### config.mk
export PLATFORM = ihp-sg13g2
export DESIGN_NAME = inst_fetch_queue_flat
export DESIGN_NICKNAME = d
export VERILOG_FILES = /design/src/rtl/inst_fetch_queue_if.sv /design/src/rtl/inst_fetch_queue.sv /design/src/flat_wrapper.sv
export SDC_FILE = /design/constraint.sdc
export NUM_CORES = 1
export LEC_CHECK = 0
export ABC_AREA = 1
export BUFFER_PORTS_ARGS = -buffer_cell sg13g2_buf_4
export CAP_MARGIN = 30
export CORE_MARGIN = 17
export CORE_UTILIZATION = 60
export CTS_CLUSTER_SIZE = 5
export DETAILED_ROUTE_END_ITERATION = 7
export GPL_ROUTABILITY_DRIVEN = 0
export GPL_TIMING_DRIVEN = 1
export PLACE_DENSITY = 0.92
export SYNTH_ARGS = -nofsm -noshare
export SYNTH_HDL_FRONTEND = slang
export SYNTH_SLANG_ARGS = --single-unit
### constraint.sdc
create_clock -name clk -period 7.98 [get_ports clk]
set_input_delay 1.995 -clock clk [delete_from_list [all_inputs] [get_ports clk]]
set_output_delay 1.995 -clock clk [all_outputs]
set_load 0.02 [all_outputs]
### src/rtl/inst_fetch_queue_if.sv
// inst_fetch_queue_if
//   Bundles the fetch front-end signals: the redirect input from execute, the
//   request/response channels to instruction memory, and the instruction
//   handshake to decode/execute.
//   master : the fetch queue itself (drives requests and the instruction head)
//   slave  : the environment (memory, execute redirect, decode consumer)
//
//   redirect / redirect_pc          taken branch/jump and its target
//   imem_req_valid/addr/ready       in-order fetch request handshake
//   imem_rsp_valid/data             in-order returned words
//   inst_valid/inst/inst_pc/...     queue head presented to decode
//   inst_ready                      consumer takes the head this cycle
interface inst_fetch_queue_if;
    logic        redirect;
    logic [31:0] redirect_pc;
    logic        imem_req_valid;
    logic [31:0] imem_req_addr;
    logic        imem_req_ready;
    logic        imem_rsp_valid;
    logic [31:0] imem_rsp_data;
    logic        inst_valid;
    logic [31:0] inst;
    logic [31:0] inst_pc;
    logic [31:0] inst_pc_plus4;
    logic        inst_ready;

    modport master (
        input  redirect, redirect_pc, imem_req_ready, imem_rsp_valid,
               imem_rsp_data, inst_ready,
        output imem_req_valid, imem_req_addr, inst_valid, inst, inst_pc,
               inst_pc_plus4
    );

    modport slave (
        output redirect, redirect_pc, imem_req_ready, imem_rsp_valid,
               imem_rsp_data, inst_ready,
        input  imem_req_valid, imem_req_addr, inst_valid, inst, inst_pc,
               inst_pc_plus4
    );
endinterface

### src/rtl/inst_fetch_queue.sv
// inst_fetch_queue
//   Instruction fetch front-end: owns the fetch PC, issues in-order requests
//   to instruction memory under a credit limit of DEPTH (FIFO entries plus
//   requests in flight), buffers returned words with their PCs, and flushes
//   on a redirect. Words still in flight at a redirect are counted in a drop
//   counter and discarded when they return.
//
//   Parameters: DEPTH (power of two, >= 2), RESET_PC.
//   Ports: clk, reset (async, active-high), bus (inst_fetch_queue_if.master).
//
//   Optional macro IFQ_BYPASS_EN: when the FIFO is empty and nothing is being
//   dropped or redirected, a returning word is presented combinationally on
//   the instruction head (zero latency); it is enqueued only if not consumed.
module inst_fetch_queue #(
    parameter int unsigned DEPTH    = 4,
    parameter logic [31:0] RESET_PC = 32'h0000_0000
) (
    input  logic              clk,
    input  logic              reset,
    inst_fetch_queue_if.master bus
);
    localparam int unsigned CW = $clog2(DEPTH + 1);
    localparam int unsigned PW = $clog2(DEPTH);
    localparam logic [CW:0] DEPTH_W = DEPTH[CW:0];

    logic [31:0]   r_fetch_pc;
    logic [CW-1:0] r_cnt;
    logic [CW-1:0] r_out;
    logic [CW-1:0] r_drop;
    logic [PW-1:0] r_rd_ptr;
    logic [PW-1:0] r_wr_ptr;
    logic [31:0]   r_pc_mem   [DEPTH];
    logic [31:0]   r_word_mem [DEPTH];

    logic [CW:0]   w_credit_used;
    logic          w_req_valid;
    logic          w_accept;
    logic [31:0]   w_rsp_pc;
    logic          w_fifo_empty;
    logic          w_rsp_keep;
    logic          w_byp;
    logic          w_pop;
    logic          w_push;
    logic [CW-1:0] w_out_next;
    logic          w_unused;

    assign w_unused = ^bus.redirect_pc[1:0];

    assign w_credit_used = {1'b0, r_cnt} + {1'b0, r_out};
    assign w_req_valid   = !reset && (w_credit_used < DEPTH_W);
    assign w_accept      = w_req_valid && bus.imem_req_ready;

    // Responses return in order, so the oldest outstanding request was issued
    // r_out words behind the current fetch PC. Once drop reaches zero every
    // outstanding request post-dates the last redirect, so this PC is exact.
    assign w_rsp_pc      = r_fetch_pc - {{(30 - CW){1'b0}}, r_out, 2'b00};

    assign w_fifo_empty  = (r_cnt == '0);
    assign w_rsp_keep    = bus.imem_rsp_valid && (r_drop == '0) && !bus.redirect;

`ifdef IFQ_BYPASS_EN
    assign w_byp = w_fifo_empty && w_rsp_keep && !reset;
`else
    assign w_byp = 1'b0;
`endif

    assign w_pop      = !w_fifo_empty && bus.inst_ready;
    assign w_push     = w_rsp_keep && !(w_byp && bus.inst_ready);
    assign w_out_next = r_out + CW'(w_accept) - CW'(bus.imem_rsp_valid);

    assign bus.imem_req_valid = w_req_valid;
    assign bus.imem_req_addr  = r_fetch_pc;

    // Empty head is forced to zero so stale RAM contents never show.
    always_comb begin
        bus.inst_valid = !w_fifo_empty || w_byp;
        bus.inst       = '0;
        bus.inst_pc    = '0;
        if (w_byp) begin
            bus.inst    = bus.imem_rsp_data;
            bus.inst_pc = w_rsp_pc;
        end else if (!w_fifo_empty) begin
            bus.inst    = r_word_mem[r_rd_ptr];
            bus.inst_pc = r_pc_mem[r_rd_ptr];
        end
        bus.inst_pc_plus4 = bus.inst_pc + 32'd4;
    end

    always_ff @(posedge clk or posedge reset) begin
        if (reset) begin
            r_fetch_pc <= RESET_PC;
            r_cnt      <= '0;
            r_out      <= '0;
            r_drop     <= '0;
            r_rd_ptr   <= '0;
            r_wr_ptr   <= '0;
        end else begin
            r_out <= w_out_next;
            if (bus.redirect) begin
                // Everything still in flight after this cycle, including a
                // request accepted right now, belongs to the old path.
                r_fetch_pc <= {bus.redirect_pc[31:2], 2'b00};
                r_cnt      <= '0;
                r_rd_ptr   <= '0;
                r_wr_ptr   <= '0;
                r_drop     <= w_out_next;
            end else begin
                if (w_accept) begin
                    r_fetch_pc <= r_fetch_pc + 32'd4;
                end
                if (w_push) begin
                    r_wr_ptr <= r_wr_ptr + PW'(1);
                end
                if (w_pop) begin
                    r_rd_ptr <= r_rd_ptr + PW'(1);
                end
                r_cnt <= r_cnt + CW'(w_push) - CW'(w_pop);
                if (bus.imem_rsp_valid && (r_drop != '0)) begin
                    r_drop <= r_drop - CW'(1);
                end
            end
        end
    end

    always_ff @(posedge clk) begin
        if (w_push) begin
            r_pc_mem[r_wr_ptr]   <= w_rsp_pc;
            r_word_mem[r_wr_ptr] <= bus.imem_rsp_data;
        end
    end

    a_no_overflow: assert property (@(posedge clk) disable iff (reset)
        !(w_push && (r_cnt == DEPTH_W[CW-1:0])));

endmodule

### src/flat_wrapper.sv
// flat-port wrapper written by rule: the top's interface ports become plain ports
module inst_fetch_queue_flat 
#(
    parameter int unsigned DEPTH    = 4,
    parameter logic [31:0] RESET_PC = 32'h0000_0000
)
  (clk, reset, bus_redirect, bus_redirect_pc, bus_imem_req_ready, bus_imem_rsp_valid, bus_imem_rsp_data, bus_inst_ready, bus_imem_req_valid, bus_imem_req_addr, bus_inst_valid, bus_inst, bus_inst_pc, bus_inst_pc_plus4);
  inst_fetch_queue_if bus_i ();
  input  logic clk;
  input  logic reset;
  input wire logic [$bits(bus_i.redirect)-1:0] bus_redirect;
  input wire logic [$bits(bus_i.redirect_pc)-1:0] bus_redirect_pc;
  input wire logic [$bits(bus_i.imem_req_ready)-1:0] bus_imem_req_ready;
  input wire logic [$bits(bus_i.imem_rsp_valid)-1:0] bus_imem_rsp_valid;
  input wire logic [$bits(bus_i.imem_rsp_data)-1:0] bus_imem_rsp_data;
  input wire logic [$bits(bus_i.inst_ready)-1:0] bus_inst_ready;
  output wire logic [$bits(bus_i.imem_req_valid)-1:0] bus_imem_req_valid;
  output wire logic [$bits(bus_i.imem_req_addr)-1:0] bus_imem_req_addr;
  output wire logic [$bits(bus_i.inst_valid)-1:0] bus_inst_valid;
  output wire logic [$bits(bus_i.inst)-1:0] bus_inst;
  output wire logic [$bits(bus_i.inst_pc)-1:0] bus_inst_pc;
  output wire logic [$bits(bus_i.inst_pc_plus4)-1:0] bus_inst_pc_plus4;
  assign bus_i.redirect = bus_redirect;
  assign bus_i.redirect_pc = bus_redirect_pc;
  assign bus_i.imem_req_ready = bus_imem_req_ready;
  assign bus_i.imem_rsp_valid = bus_imem_rsp_valid;
  assign bus_i.imem_rsp_data = bus_imem_rsp_data;
  assign bus_i.inst_ready = bus_inst_ready;
  assign bus_imem_req_valid = bus_i.imem_req_valid;
  assign bus_imem_req_addr = bus_i.imem_req_addr;
  assign bus_inst_valid = bus_i.inst_valid;
  assign bus_inst = bus_i.inst;
  assign bus_inst_pc = bus_i.inst_pc;
  assign bus_inst_pc_plus4 = bus_i.inst_pc_plus4;
  inst_fetch_queue #(.DEPTH(DEPTH), .RESET_PC(RESET_PC)) u_core (.clk(clk), .reset(reset), .bus(bus_i));
endmodule
==> impl_metrics.json <==
{
  "run_status": "complete, but fails checks",
  "violated_checks": "max-fanout violations",
  "synthCells": 1774,
  "worst_setup_path_endpoint": "bus_inst_pc_plus4[31]",
  "die_h_um": 247.8,
  "maximum_count_of_clock_buffers_along_a_single_path": 3,
  "grt_pass1_vias": 14110,
  "final_core_util_pct": 79.24,
  "route.detailed.vias_per_inst": 6.292,
  "leakage_nw": 925.8,
  "endpoints_failing_hold": 0,
  "cts_buffers": 76,
  "post-synth-top-area-fraction_pct": 51.98,
  "crit_path_cell_trace": "buf_1 -> buf_1 -> nand2_1 -> nand3_1 -> nand3_1 -> nor3_2 -> nand4_1 -> nor3_2 -> nand4_1 -> nor3_2 -> nand4_1 -> nor3_2 -> nand4_1 -> nor2_1 -> nand3_1 -> nand2_1 -> nand2_1 -> buf_4",
  "placement.cell_area_mm2": 0.03207,
  "clkLatencyLatePin_ps": 390,
  "crit_fanout": 8,
  "postRouteAntennaNets": 0,
  "globalRouteTotalUtil_pct": 13.90,
  "metal2_wl_um": 34790,
  "synth_seq_cells": 291,
  "clkSinkCount": 291,
  "drt_wl_total_um": 65450,
  "finalNetCount": 2387,
  "grt_setup_unrepaired": "false",
  "drv_fanout": 1,
  "clkTransAtPathRegs_ps": 20,
  "n_antenna_cell": 0,
  "regToRegEndpoint": "u_core.bus.imem_req_addr[29]$_DFFE_PP0P_",
  "final_non_filler_cells": 2322,
  "crit_path_start_kind": "flip-flop",
  "synth_area_leaders": "sg13g2_dfrbpq_1 (52%), sg13g2_o21ai_1 (7.8%), sg13g2_a21oi_1 (6.8%)",
  "detailroute.wirelength.metal4_um": 6169,
  "crit_path_top_delay_cell": "sg13g2_nand4_1",
  "grt_antenna_before_repair": 0,
  "final.min_clock_period_ps": 5738,
  "drc_violations_left": 0,
  "regToRegStartpoint": "u_core.bus.imem_req_addr[2]$_DFFE_PP0P_",
  "maxClockFrequency_mhz": 174.3,
  "max-cap-violations": 0,
  "route.detailed.wl_per_inst_um": 28.18,
  "crit_path_start": "u_core.r_rd_ptr[0]$_DFFE_PP0P_",
  "synth-seq-area-share_pct": 51.98,
  "final.period_utilization_pct": 71.91,
  "die_area_mm2": 0.06141,
  "r2r_cells": 22,
  "critical_path_required_ps": 5990,
  "ir_drop_mv": 3.645,
  "floorplan.tapcells": 0,
  "timing.critical_path.arrival_ps": 3740,
  "dp.cells": 2239,
  "route.vias.total": 14610,
  "coreArea_mm2": 0.04511,
  "finClkSkew_ps": 15.25,
  "initial_core_util_pct": 60.80,
  "setup_viol_count_final": 0,
  "hold_path.startpoint": "u_core.r_word_mem[1][28]$_DFFE_PP_",
  "endpoint_kind": "output pin",
  "timing.final.ws_setup_ps": 2242,
  "hold-worst-slack_ps": 287.8,
  "synth.avg_cell_area_um2": 15.46,
  "power.density_mw_per_mm2": 170.7,
  "worstSetupPathType": "flip-flop to output pin",
  "mappedNetlistArea_mm2": 0.02743,
  "headroom_to_the_max_slew_limit_pct": 83.78,
  "post_route_cells_drive_above_1_share_pct": 13.26,
  "fin_total_pwr_mw": 6.101,
  "first_iter_violations": 1389,
  "pre_cts_slack_ps": 2620,
  "hp-class": "flip-flop to flip-flop",
  "drv_slew": 0,
  "pin_count": 200,
  "detailedPlacementHpwl_um": 44550,
  "metal3RoutedLength_um": 24440,
  "grt_pass1_wl_um": 101000,
  "cts_tree": "done",
  "actual_transition_at_the_worst_max_transition_pin_ps": 406.6,
  "synth_cell_types": 33,
  "die_width_um": 247.8,
  "grt-ovfl-total": 0,
  "cts_root_buf": "sg13g2_buf_8",
  "holdBufCountCts": 0,
  "setup-tns-final_ps": 0,
  "yosys_warnings": 1,
  "port_buffers": 191,
  "setup_fix_bufs_post_cts": 0,
  "crit_path_max_incr_delay_ps": 320,
  "drt-pass1-iter-count": 5,
  "grt_max_degree": 17,
  "postLayoutCellArea_mm2": 0.03575,
  "timing.reg2reg.setup_slack_ps": 4730,
  "synthDominantAreaCellType": "sg13g2_dfrbpq_1",
  "htreeDepth": 4,
  "post_cts_sizing_count": 0,
  "row_count": 56,
  "area_growth_syn_to_layout_pct": 30.33
}
## registers in the layout, summed over array words and instances, names as in the netlist
register,cells
u_core.r_word_mem,128
u_core.r_pc_mem,120
u_core.bus.imem_req_addr,30
u_core.r_cnt,3
u_core.r_drop,3
u_core.r_out,3
u_core.r_rd_ptr,2
u_core.r_wr_ptr,2
## critical path, delay by kind of cell (launching register included)
family / cells / cell delay (ps)
flops: 1 / 210
simple gates: 15 / 2650
buf+inv: 3 / 480
## power breakdown
group | total, mW | switching [mW] | internal [mW]
clock network | 2.04 | 0.570 | 1.47
registers | 2.46 | 0.123 | 2.34
logic | 1.60 | 0.958 | 0.643
## cells in the final DEF (no fill, tap or decap), types with 43 or more instances in the layout
cell type	Yosys	layout
sg13g2_mux2_1	68	68
sg13g2_nand2b_1	76	76
sg13g2_xnor2_1	43	43
sg13g2_inv_1	187	188
sg13g2_dfrbpq_1	291	291
sg13g2_nand2_1	208	208
sg13g2_buf_4	3	191
sg13g2_buf_1	117	150
sg13g2_buf_16	0	80
sg13g2_nor2_1	140	140
sg13g2_nand3_1	65	65
sg13g2_o21ai_1	237	237
sg13g2_a21oi_1	207	207
sg13g2_tiehi	1	248
## logic make-up (layout without fill, tap and decap cells)
logic type	Yosys count	count (layout)	synth area share, %
other cells	2	254	0.05292
buf+inv	321	617	7.773
simple gates	561	561	16.79
mux	68	68	4.498
compound gates	477	477	16.05
xor+xnor	54	54	2.858
flops	291	291	51.98
## layer usage
layer   track usage, %  vias to the layer above  share of wire, %
Metal3           17.98                      907                37
Metal4           1.599                       12               9.4
Metal2           38.49                     6789                53
Metal5               0                        -             0.061
Metal1               -                     6901                 -
## cell usage after synthesis
library cell,instances
sg13g2_a21oi_2,2
sg13g2_nand3b_1,4
sg13g2_buf_1,117
sg13g2_nor4_1,3
sg13g2_tielo,1
sg13g2_a221oi_1,1
sg13g2_buf_2,2
sg13g2_a22oi_1,27
sg13g2_tiehi,1
sg13g2_nand3_1,65
sg13g2_a21o_1,3
sg13g2_nor3_2,9
sg13g2_dfrbpq_1,291
sg13g2_inv_1,187
sg13g2_nand2_1,208
sg13g2_nand4_1,12
sg13g2_mux2_1,68
sg13g2_nor2b_1,5
sg13g2_nand2b_1,76
sg13g2_xnor2_1,43
sg13g2_buf_4,3
sg13g2_nand2_2,8
sg13g2_xor2_1,11
sg13g2_nor2_2,10
sg13g2_nor2_1,140
sg13g2_inv_2,1
sg13g2_a21oi_1,207
sg13g2_o21ai_1,237
sg13g2_nor3_1,15
sg13g2_and2_1,4
sg13g2_and3_1,2
sg13g2_inv_4,5
sg13g2_buf_8,6
## how the worst min path moves through the flow
stage / endpoint / slack [ps] / cells after the start
global placement: u_core.r_word_mem[1][14]$_DFFE_PP_ / 280 / 2
detailed placement: u_core.r_word_mem[1][13]$_DFFE_PP_ / 280 / 2
finish: u_core.r_word_mem[1][28]$_DFFE_PP_ / 290 / 2
CTS: u_core.r_word_mem[1][7]$_DFFE_PP_ / 290 / 2
floorplan: u_core.r_word_mem[1][0]$_DFFE_PP_ / 270 / 2
global route: u_core.r_word_mem[1][7]$_DFFE_PP_ / 310 / 2
## final cells by class
class	count	area [um^2]
Clock buffer	82	3676
Fill cell	1557	9366
Sequential cell	291	14260
Multi-Input combinational cell	1160	11030
Timing Repair Buffer	341	3861
Inverter	193	1080
Clock inverter	1	5.443
Tie cell	254	1843
Power figures use the tool's default switching activity.
